**config.mk**
```make
export PLATFORM = ihp-sg13g2
export DESIGN_NAME = wb_stage
export DESIGN_NICKNAME = d
export VERILOG_FILES = /design/src/rtl/core_pkg.sv /design/src/rtl/load_align.sv /design/src/rtl/wb_stage.sv
export SDC_FILE = /design/constraint.sdc
export NUM_CORES = 1
export LEC_CHECK = 0
export BUFFER_PORTS_ARGS = -buffer_cell sg13g2_buf_2
export CORE_ASPECT_RATIO = 2
export CORE_UTILIZATION = 46
export CTS_BUF_LIST = sg13g2_buf_4
export DETAILED_ROUTE_END_ITERATION = 16
export GPL_TIMING_DRIVEN = 0
export PLACE_DENSITY_LB_ADDON = 0.3
export SYNTH_ARGS = -nofsm -noshare
export SYNTH_HDL_FRONTEND = slang
export SYNTH_SLANG_ARGS = --single-unit
```
**constraint.sdc**
```tcl
create_clock -name clk -period 1.2 [get_ports clk]
set_input_delay 0.12 -clock clk [delete_from_list [all_inputs] [get_ports clk]]
set_output_delay 0.12 -clock clk [all_outputs]
set_load 0.03 [all_outputs]
```
**src/rtl/core_pkg.sv**
```systemverilog
// Core-wide shared definitions: datapath width, writeback source
// encodings and load funct3 codes used by memory, decode and writeback.
package core_pkg;

   localparam int XLEN = 32;

   localparam logic [1:0] WB_SEL_ALU = 2'd0;
   localparam logic [1:0] WB_SEL_MEM = 2'd1;
   localparam logic [1:0] WB_SEL_PC4 = 2'd2;

   localparam logic [2:0] F3_LB  = 3'b000;
   localparam logic [2:0] F3_LH  = 3'b001;
   localparam logic [2:0] F3_LW  = 3'b010;
   localparam logic [2:0] F3_LBU = 3'b100;
   localparam logic [2:0] F3_LHU = 3'b101;

endpackage

```
**src/rtl/load_align.sv**
```systemverilog
// Extracts and extends a byte/halfword/word from a raw data-memory word.
// Purely combinational; shared by writeback and the forwarding path.
module load_align
   import core_pkg::*;
(
   input  logic [31:0] data,
   input  logic [2:0]  funct3,
   input  logic [1:0]  lo,
   output logic [31:0] result
);

   logic [7:0]  byte_v;
   logic [15:0] half_v;

   // pick the addressed byte and halfword lanes (halfword ignores lo[0])
   always_comb begin
      byte_v = data[7:0];
      case (lo)
         2'd0: byte_v = data[7:0];
         2'd1: byte_v = data[15:8];
         2'd2: byte_v = data[23:16];
         2'd3: byte_v = data[31:24];
         default: byte_v = data[7:0];
      endcase
      half_v = lo[1] ? data[31:16] : data[15:0];
   end

   // extend according to load type; unknown codes pass the full word
   always_comb begin
      result = data;
      case (funct3)
         F3_LB:   result = {{24{byte_v[7]}}, byte_v};
         F3_LBU:  result = {24'd0, byte_v};
         F3_LH:   result = {{16{half_v[15]}}, half_v};
         F3_LHU:  result = {16'd0, half_v};
         F3_LW:   result = data;
         default: result = data;
      endcase
   end

endmodule

```
**src/rtl/wb_stage.sv**
```systemverilog
// Writeback stage: latches one instruction from the memory stage, selects
// the result source and drives the register-file write port. Stalls the
// pipeline while a load waits for its data response; never writes x0.
//
// state    | meaning
// ---------+-----------------------------------------------------------
// EMPTY    | no instruction held in the writeback register
// READY    | instruction held and its result is available this cycle
// WAIT_LD  | load held, data response not yet arrived; upstream stalls
module wb_stage
   import core_pkg::*;
(
   input  logic        clk,
   input  logic        reset,
   input  logic        m_valid,
   input  logic        m_reg_we,
   input  logic [4:0]  m_rd_addr,
   input  logic [1:0]  m_wb_sel,
   input  logic [31:0] m_alu_result,
   input  logic [31:0] m_pc,
   input  logic [2:0]  m_funct3,
   input  logic        dmem_resp_valid,
   input  logic [31:0] dmem_resp_data,
   output logic        wb_stall,
   output logic        we,
   output logic [4:0]  wb_addr,
   output logic [31:0] wb_data,
   output logic [31:0] instret
);

   localparam logic [1:0] ST_EMPTY   = 2'd0;
   localparam logic [1:0] ST_READY   = 2'd1;
   localparam logic [1:0] ST_WAIT_LD = 2'd2;

   logic        p_valid;
   logic        p_we;
   logic [4:0]  p_rd;
   logic [1:0]  p_sel;
   logic [31:0] p_alu;
   logic [31:0] p_pc4;
   logic [2:0]  p_funct3;
   logic [1:0]  p_lo;
   logic [31:0] instret_q;

   logic [1:0]  state;
   logic        retire;
   logic [31:0] ld_data;
   logic [31:0] result;

   load_align u_load_align (
      .data   (dmem_resp_data),
      .funct3 (p_funct3),
      .lo     (p_lo),
      .result (ld_data)
   );

   // state is derived from the held instruction and the response strobe
   always_comb begin
      state = ST_READY;
      if (!p_valid)
         state = ST_EMPTY;
      else if ((p_sel == WB_SEL_MEM) && !dmem_resp_valid)
         state = ST_WAIT_LD;
   end

   assign wb_stall = (state == ST_WAIT_LD);
   assign retire   = (state == ST_READY);

   // pipeline register; payload only loads on a valid instruction
   always_ff @(posedge clk) begin
      if (reset) begin
         p_valid <= 1'b0;
      end else if (!wb_stall) begin
         p_valid <= m_valid;
         if (m_valid) begin
            p_we     <= m_reg_we;
            p_rd     <= m_rd_addr;
            p_sel    <= m_wb_sel;
            p_alu    <= m_alu_result;
            p_pc4    <= m_pc + 32'd4;
            p_funct3 <= m_funct3;
            p_lo     <= m_alu_result[1:0];
         end
      end
   end

   // result source; the reserved encoding falls back to the ALU value
   always_comb begin
      result = p_alu;
      case (p_sel)
         WB_SEL_MEM: result = ld_data;
         WB_SEL_PC4: result = p_pc4;
         default:    result = p_alu;
      endcase
   end

   assign we      = retire & p_we & (p_rd != 5'd0);
   assign wb_addr = we ? p_rd : 5'd0;
   assign wb_data = we ? result : 32'd0;

   // retired-instruction counter, wraps naturally at 2^32
   always_ff @(posedge clk) begin
      if (reset)
         instret_q <= 32'd0;
      else if (retire)
         instret_q <= instret_q + 32'd1;
   end

   assign instret = instret_q;

endmodule

```
==> results.ini, run 1 <==
[outcome]
status = finished, violations left
violations = fanout limit, setup timing

[floorplan]
die_h_um = 267.7
die_w_um = 151.4
io_pins = 182
start_util = 0.4669
core_region_area_sq_um = 26670
rows = 61
die-area_sq_um = 40520
n_tap_cell = 0

[route]
ant_nets = 0
dr.pass1.iters = 6
vias = 7224
wirelength_mm = 37.00
wl_per_cell_um = 30.48
drc = 0
drtIter0Drc = 537
via_per_inst = 5.951

[setup_path]
worstSetupPathType = flop to primary output
cp-startpoint = p_alu[1]$_DFFE_PP_
max_stage_delay_ns = 0.25
path_cells = mux4_1 -> buf_1 -> nor2_2 -> nor4_2 -> buf_8 -> buf_16 -> buf_16 -> o21ai_1 -> a21oi_2 -> buf_8
cp.required_ns = 1.08
worstPathArrival_ns = 1.60
path_max_fanout = 8
cp-start-kind = flop
critPathSlowestCell = mux4_1
critPathCaptureType = primary output
regToRegStartpoint = p_sel[0]$_DFFE_PP_

[sta]
final-setup-viol-count = 128
period_share = 1.430
max_freq_ghz = 0.5829
finalCriticalPeriod_ns = 1.716
max-slew-margin-rel = 0.8644
tightest_slew_ns = 0.3399
rsz0062_at_grt = yes
skew_ns = 0.01013
drv_fanout = 1
final_hold_viol_count = 0
fin_ws_ns = -0.5155
slew_violations = 0
holdWs_ns = 0.03818

[final_layout]
utilization = 0.7318
antenna_cells = 0
area_delta_synth_final_pct = 56.73
fillCellCount = 1117
drive_above_1_share = 0.3344
final_nets = 1312
final_cells = 1214

[yosys]
postSynthAreaPerCell_sq_um = 17.11
synth_comb_area_leader = simple AND/OR/NAND/NOR gates
ys_seq_area_frac = 0.4249
synth_xor_area_frac = 0.05478
syn_area_sq_um = 12450
synth_compound_area_frac = 0.1274
synth-main-ff-cell = dfrbpq_1
ys_seq_elements = 108
synthCells = 728
muxShareOfSynthArea = 0.1240
ys_types = 37
synthSimpleGateAreaFrac = 0.1968
yosys_warnings = 1

[clock_tree]
cts_buffer_depth = 2
htreeDepth = 4
cts_made_buffers = 17
clk_pin_slew_ns = 0.06
cts_tree = built
cts.sinks = 108
clkLatencyLatePin_ns = 0.31
cts_root_buf = buf_4

[pwr]
p_leak_nw = 647.5
power.density_nw_per_um2 = 490.5
vdd_drop_max_mv = 16.18

[global_routing]
grt_pass1_wl_mm = 52.29
grtUsageTotal = 0.1168
overflow = 0
antenna_found_initial = 0
grt_max_degree = 17
first_global_vias = 6973

[placement]
dp_hpwl_mm = 26.80
dp_cells = 1058
globalplace.congestion = 0.5601
portBuffers = 181

[worst_hold_path]
hold_class = primary input to flop
hp-start = m_pc[25]

[job]
drv_cap = 0

-- per-layer routing --
metal | vias up | track usage | wire length (um)
Metal1 | 3536 | - | -
Metal4 | 12 | 0.02753 | 4467
Metal5 | - | 0 | 13
Metal2 | 3273 | 0.3208 | 19560
Metal3 | 403 | 0.1447 | 12960
-- cells in the mapped netlist (all sizes together), types with 4 or more instances --
master	count	area [sq um]
xnor2	25	362.9
xor2	22	319.3
a21o	8	101.6
mux2	83	1506
nor2	49	355.6
nand3	18	163.3
dfrbpq	108	5291
a22oi	23	249.5
nand2b	7	63.50
and4	4	58.06
and2	29	263.1
nand3b	14	177.8
o21ai	61	553.4
inv	21	114.3
nor4	17	250.4
buf	58	776.6
nor2b	15	139.7
nand2	54	395.5
or3	15	190.5
a21oi	44	464.5
nand4	23	250.4
nor3	7	70.76
a221oi	15	217.7
-- flip-flops by register name, indices dropped and copies added (netlist names) --
| name | count |
|---|---|
| instret | 32 |
| p_alu | 32 |
| p_funct3 | 3 |
| p_pc4 | 32 |
| p_rd | 5 |
| p_sel | 2 |
| p_valid | 1 |
| p_we | 1 |
-- final cells by class --
cell class	count	area, sq um	area share
inverter	21	137.9	0.007064
tie	108	783.8	0.04016
multi-input combinational	540	6594	0.3378
clock inverter	15	81.65	0.004183
buffer	47	840.1	0.04304
sequential	108	5323	0.2727
clock buffer	17	246.8	0.01264
timing repair buffer	358	5512	0.2824
-- per-stage QoR --
stage	TNS, ns	total power [mW]	setup WS [ns]	cell area [sq um]
after floorplan	-0.7518	6.747	-0.04366	13420
after global placement	-19.37	7.279	-0.3053	15070
after detailed placement	-72.65	7.396	-0.9811	15370
after CTS	-40.75	9.367	-0.5636	18760
after global routing	-45.73	9.924	-0.6200	19520
final	-32.88	9.573	-0.5155	19520
-- power breakdown --
| part | internal (mW) | total [mW] | switching [mW] |
|---|---|---|---|
| Combinational | 1.48 | 2.69 | 1.21 |
| Sequential | 5.28 | 5.48 | 0.199 |
| Clock | 0.558 | 1.41 | 0.848 |
| Total | 7.31 | 9.57 | 2.26 |
-- cells in the final DEF, fill, tap and decap left out, types with 13 or more instances in the layout --
cell type	Yosys	layout
nand3b_1	14	14
dfrbpq_2	0	18
tiehi	1	108
inv_1	21	33
nor2b_1	14	13
dlygate4sd3_1	0	47
nand3_1	18	18
a21oi_2	12	30
a22oi_1	23	23
and2_1	29	28
nand2_1	53	33
nand2_2	1	21
nor4_2	6	16
a21oi_1	32	14
nor2_1	49	46
mux2_1	83	83
a221oi_1	15	15
xor2_1	22	22
nand4_1	23	23
o21ai_1	61	61
buf_16	2	44
buf_2	12	178
buf_4	4	27
dfrbpq_1	108	90
xnor2_1	25	25
buf_8	14	56
or3_1	15	15
buf_1	26	70
-- worst paths after layout --
path / end / slack [ns] / cells after the start
worst max register to register: p_pc4[5]$_DFFE_PP_ / -0.29 / 14
worst min register to register: p_pc4[21]$_DFFE_PP_ / 0.29 / 2
worst max-delay path: wb_data[29] / -0.52 / 10
worst min-delay path: p_pc4[25]$_DFFE_PP_ / 0.04 / 3
-- repair_timing --
item | CTS | global route
hold endpoints to repair | 37 | 10
gates resized for setup | 242 | 50
setup buffers | 79 | 28
setup endpoints to repair | 133 | 144
hold buffers | 37 | 10
pin swaps | 59 | 39
-- kinds of logic after synthesis --
| logic type | Yosys count |
|---|---|
| AO/OA/AOI/OAI | 151 |
| XOR/XNOR | 47 |
| buffers and inverters | 79 |
| flip-flops | 108 |
| multiplexers | 84 |
| other | 1 |
| AND/OR/NAND/NOR | 258 |
-- critical path: cells and delay by family (launching register included) --
family / cells / cell delay (ns)
AO/OA/AOI/OAI: 2 / 0.26
flip-flops: 1 / 0.23
multiplexers: 1 / 0.25
buffers and inverters: 5 / 0.42
AND/OR/NAND/NOR: 2 / 0.12
Note: power is estimated with default switching activity, not from simulation.
==> run 2: changes to the inputs <==
- clock period: 1.2 -> 1.9 ns (I/O delays scaled with it)
==> run 2 against run 1 <==
  * The flow finishes with violations (fanout limit)
  * Worst setup slack gained 0.61 ns
  * Via count shrank 11%
  * Hold slack gained 0.032 ns
  * Power shrank 42%
  * Non-clock buffer count shrank 116
  * Clock-buffer cell count is the same
  * Utilization shrank 14 points
  * Sequential power shrank 37%
  * First-iteration DRC count shrank 4.1%
==> results.ini, run 2 (same netlist as run 1, synthesis figures left out) <==
[clock_tree]
htreeDepth = 4
cts_tree = built
clk_pin_slew_ns = 0.06
cts_buffer_depth = 2
cts.sinks = 108
clkLatencyLatePin_ns = 0.30
ctsHoldBuffers = 0
cts_made_buffers = 17
cts_root_buf = buf_4

[pwr]
vdd_drop_max_mv = 6.510
power.density_nw_per_um2 = 349.1
total_power_mw = 5.511
p_seq_frac = 0.625
p_int_mw = 4.262
swShare = 0.2266
power_frac_comb = 0.222
p_clk_frac = 0.153
p_sw_mw = 1.249
p_leak_nw = 760.2

[floorplan]
die_w_um = 151.4
die-area_sq_um = 40520
rows = 61
io_pins = 182
core_region_area_sq_um = 26670
die_h_um = 267.7
start_util = 0.4669
n_tap_cell = 0

[route]
dr.pass1.iters = 4
wl_metal3_mm = 12.52
wl_per_cell_um = 29.31
wirelength_mm = 31.86
drtIter0Drc = 515
wl_metal4_mm = 2.457
via_per_inst = 5.940
drt-metal2-wl_mm = 16.88
vias = 6457
drc = 0
ant_nets = 0

[final_layout]
utilization = 0.5918
final_cell_mix = buf_2, tiehi, dfrbpq_1, mux2_1
area_delta_synth_final_pct = 26.75
drive_above_1_share = 0.2548
fillCellCount = 1507
layout_commonest_cell = buf_2
final_nets = 1196
antenna_cells = 0

[setup_path]
max_stage_delay_ns = 0.23
cp.required_ns = 1.71
critPathSlowestCell = dfrbpq_2
path_cells = buf_8 -> inv_2 -> buf_8 -> nand3_1 -> o21ai_1 -> buf_2 -> buf_2 -> a221oi_1 -> nor4_2 -> buf_2
cp-start-kind = flop
path_max_fanout = 8
path_depth = 10
rr_worst_depth = 13
crit_top_cell = buf_2
cp_top_family = buffers and inverters
worstPathArrival_ns = 1.62
cp_num_buf_inv = 6
worstSetupPathType = flop to primary output
critPathCaptureType = primary output

[global_routing]
grt_pass1_wl_mm = 46.48
first_global_vias = 6344
grt_max_degree = 17
grtUsageTotal = 0.1047
overflow = 0
antenna_found_initial = 0

[placement]
dp_hpwl_mm = 26.86
globalplace.congestion = 0.5457
portBuffers = 181

[sta]
slew_violations = 0
final-setup-viol-count = 0
drv_fanout = 1
period_share = 0.9524
finalCriticalPeriod_ns = 1.809
max-slew-margin-rel = 0.8725
final_hold_viol_count = 0
skew_ns = 0.006165
max_freq_ghz = 0.5526
tightest_slew_ns = 0.3197

[worst_hold_path]
hold_depth = 3
hold_class = primary input to flop

[job]
drv_cap = 0

[outcome]
violations = fanout limit
status = finished, violations left

run 2: what timing repair did:
| action | 4_1_cts | 5_1_grt |
|---|---|---|
| gates resized for setup | 17 | 38 |
| endpoints found under the setup margin | 81 | 63 |
| gates cloned | 0 | 0 |
| pin swaps | 4 | 15 |
| setup buffers | 6 | 5 |
run 2: per-layer routing:
metal | up-vias | track usage | part of all wire
Metal5 | - | 0 | 0
Metal4 | 0 | 0.01293 | 0.077
Metal3 | 244 | 0.1396 | 0.39
Metal2 | 2931 | 0.2863 | 0.53
Metal1 | 3282 | - | -
run 2: worst min-delay path: stages:
cell	delay, ns
buf_2	0.06
inv_1	0.03
a21oi_1	0.05
run 2: per-stage QoR:
stage	hold slack, ns	instances	area [sq um]	setup WS [ns]	TNS, ns
after CTS	0.05162	1085	15570	0.007421	0
after global routing	0.02463	1087	15790	-0.02376	-0.02376
final	0.07031	1087	15790	0.09053	0
after global placement	0.2731	1016	14870	0.2608	0
after detailed placement	0.2782	1058	15180	-0.3051	-7.971
after floorplan	0.2604	835	13230	0.4431	0
run 2: path summary, 6_finish.rpt:
check	startpoint	endpoint	slack, ns
worst min register to register	p_pc4[14]$_DFFE_PP_	p_pc4[14]$_DFFE_PP_	0.29
worst min-delay path	m_valid	p_valid$_SDFFE_PP0N_	0.07
worst max-delay path	p_funct3[1]$_DFFE_PP_	wb_data[8]	0.09
worst max register to register	p_sel[0]$_DFFE_PP_	p_pc4[21]$_DFFE_PP_	0.17
run 2: layout make-up:
cell class | instances | area [sq um] | share of cell area
plain buffers | 55 | 713.1 | 0.04517
clock inverters | 4 | 21.77 | 0.001379
repair buffers | 234 | 2275 | 0.1441
flip-flops and latches | 108 | 5296 | 0.3355
multi-input cells | 540 | 6332 | 0.4011
inverters | 21 | 116.1 | 0.007356
tie cells | 108 | 783.8 | 0.04966
clock buffers | 17 | 246.8 | 0.01563
run 2: power by group through the flow:
stage,Clock (mW),Sequential (mW),Combinational (mW)
finish,0.842,3.45,1.22
global route,0.945,3.46,1.32
CTS,0.864,3.44,1.18
detailed placement,0,3.49,1.15
global placement,0,3.48,1.09
floorplan,0,3.44,0.788
==> run 3: changes to the inputs <==
- CORE_UTILIZATION: 46 -> 35
- RECOVER_POWER: unset -> 100
==> run 3 against run 2 <==
  * The flow still finishes with violations (fanout limit)
  * Flip-flop and latch count did not move
  * Cell count rose by 1.7%
  * Die area rose by 25%
  * Maximum frequency fell by 3.1%
  * Highest routed layer unchanged
==> results.ini, run 3 (same netlist as run 1, synthesis figures left out) <==
[sta]
max-slew-margin-rel = 0.8401
finalCriticalPeriod_ns = 1.867
fin_ws_ns = 0.03306
max_freq_ghz = 0.5356
holdWs_ns = 0.05471
drv_fanout = 1
slew_violations = 0
skew_ns = 0.01186
final_hold_viol_count = 0
tns_ns = 0
period_share = 0.9826
final-setup-viol-count = 0
rsz0062_at_grt = yes
tightest_slew_ns = 0.4010

[pwr]
vdd_drop_max_mv = 8.288
p_clk_frac = 0.156
power_frac_comb = 0.232
p_sw_mw = 1.318
p_seq_frac = 0.612
power.density_nw_per_um2 = 351.2
p_leak_nw = 1275
swShare = 0.2342
p_int_mw = 4.309

[clock_tree]
clk_pin_slew_ns = 0.06
cts_made_buffers = 17
cts_tree = built
clkLatencyLatePin_ns = 0.31
cts_buffer_depth = 2
cts.sinks = 108
cts_root_buf = buf_4
ctsHoldBuffers = 0
htreeDepth = 4

[route]
ant_nets = 0
drc = 0
dr.pass1.iters = 6
drtIter0Drc = 434
wirelength_mm = 33.93
via_per_inst = 5.796
vias = 6405
wl_per_cell_um = 30.71

[worst_hold_path]
hold_class = primary input to flop
hold_depth = 3

[global_routing]
overflow = 0
grt_pass1_wl_mm = 49.06
antenna_found_initial = 0
grtUsageTotal = 0.09045
grt_max_degree = 17
first_global_vias = 6493

[outcome]
violations = fanout limit
status = finished, violations left

[floorplan]
rows = 70
die-area_sq_um = 50810
io_pins = 182
core_region_area_sq_um = 35180
die_h_um = 301.8
start_util = 0.3540
n_tap_cell = 0
die_w_um = 168.4

[setup_path]
cp.required_ns = 1.71
rr_worst_depth = 16
worstSetupPathType = flop to primary output
cp-start-kind = flop
worstPathArrival_ns = 1.68
critPathCaptureType = primary output
max_stage_delay_ns = 0.24
path_cells = buf_8 -> nor2b_2 -> buf_8 -> buf_16 -> o21ai_1 -> buf_2 -> buf_1 -> a221oi_1 -> nor4_2 -> buf_2
critPathSlowestCell = a221oi_1
path_max_fanout = 5

[final_layout]
layout_commonest_cell = buf_2
final_cells = 1105
final_nets = 1214
area_delta_synth_final_pct = 28.69
utilization = 0.4555
final_cell_mix = buf_2, tiehi, buf_1, dfrbpq_1, mux2_1
drive_above_1_share = 0.2362
antenna_cells = 0

[placement]
dp_cells = 1058
portBuffers = 181
dp_hpwl_mm = 28.17
globalplace.congestion = 0.5573
dpl_worst_slack_ns = -0.3709

[job]
drv_cap = 0

## run 3: cell types whose count changed in the layout (fill, tap and decap cells not counted), sizes merged
cell,previous run,this run
buf,306,324
## run 3: path summary, 6_finish.rpt
path / startpoint / to / slack (ns)
worst max-delay path: p_sel[0]$_DFFE_PP_ / wb_data[13] / 0.03
worst min-delay path: m_valid / p_valid$_SDFFE_PP0N_ / 0.05
worst max register to register: p_sel[0]$_DFFE_PP_ / instret[28]$_SDFFE_PP0P_ / 0.06
worst min register to register: p_pc4[26]$_DFFE_PP_ / p_pc4[26]$_DFFE_PP_ / 0.29
## run 3: critical path, delay by kind of cell (launching register included)
kind / cells / cell delay (ns)
buffers and inverters: 6 / 0.59
and+or+nand+nor: 2 / 0.29
AOI/OAI and AO/OA: 2 / 0.28
DFF: 1 / 0.20
## run 3: cell type report
type / instances / area (sq um)
tie cells: 108 / 783.8
multi-input cells: 540 / 6396
repair buffers: 252 / 2422
flip-flops and latches: 108 / 5296
fillers: 2177 / 19150
inverters: 21 / 116.1
plain buffers: 55 / 743.9
clock buffers: 17 / 246.8
clock inverters: 4 / 21.77
## run 3: what timing repair did
action,in CTS,in global routing
gates resized for setup,29,38
setup buffers,10,20
endpoints found under the setup margin,96,65
pin swaps,5,14
## run 3: metrics by stage
stage,cell area [sq um],total power [mW]
finish,16030,5.629
detailed placement,15180,4.650
floorplan,13230,4.231
CTS,15700,5.571
global placement,14870,4.584
global route,16030,5.893
## run 3: layer usage
layer,wire length (um),part of all wire,global-route usage
Metal2,17920,0.53,0.2395
Metal3,13460,0.40,0.1211
Metal4,2552,0.075,0.01735
Metal5,0,0,0
## run 3: power by group through the flow
stage	Sequential [mW]	Combinational (mW)	Clock [mW]
3_5_place_dp	3.49	1.16	0
2_1_floorplan	3.44	0.788	0
3_3_place_gp	3.48	1.10	0
5_1_grt	3.46	1.42	1.01
4_1_cts	3.44	1.22	0.915
6_report	3.44	1.31	0.876
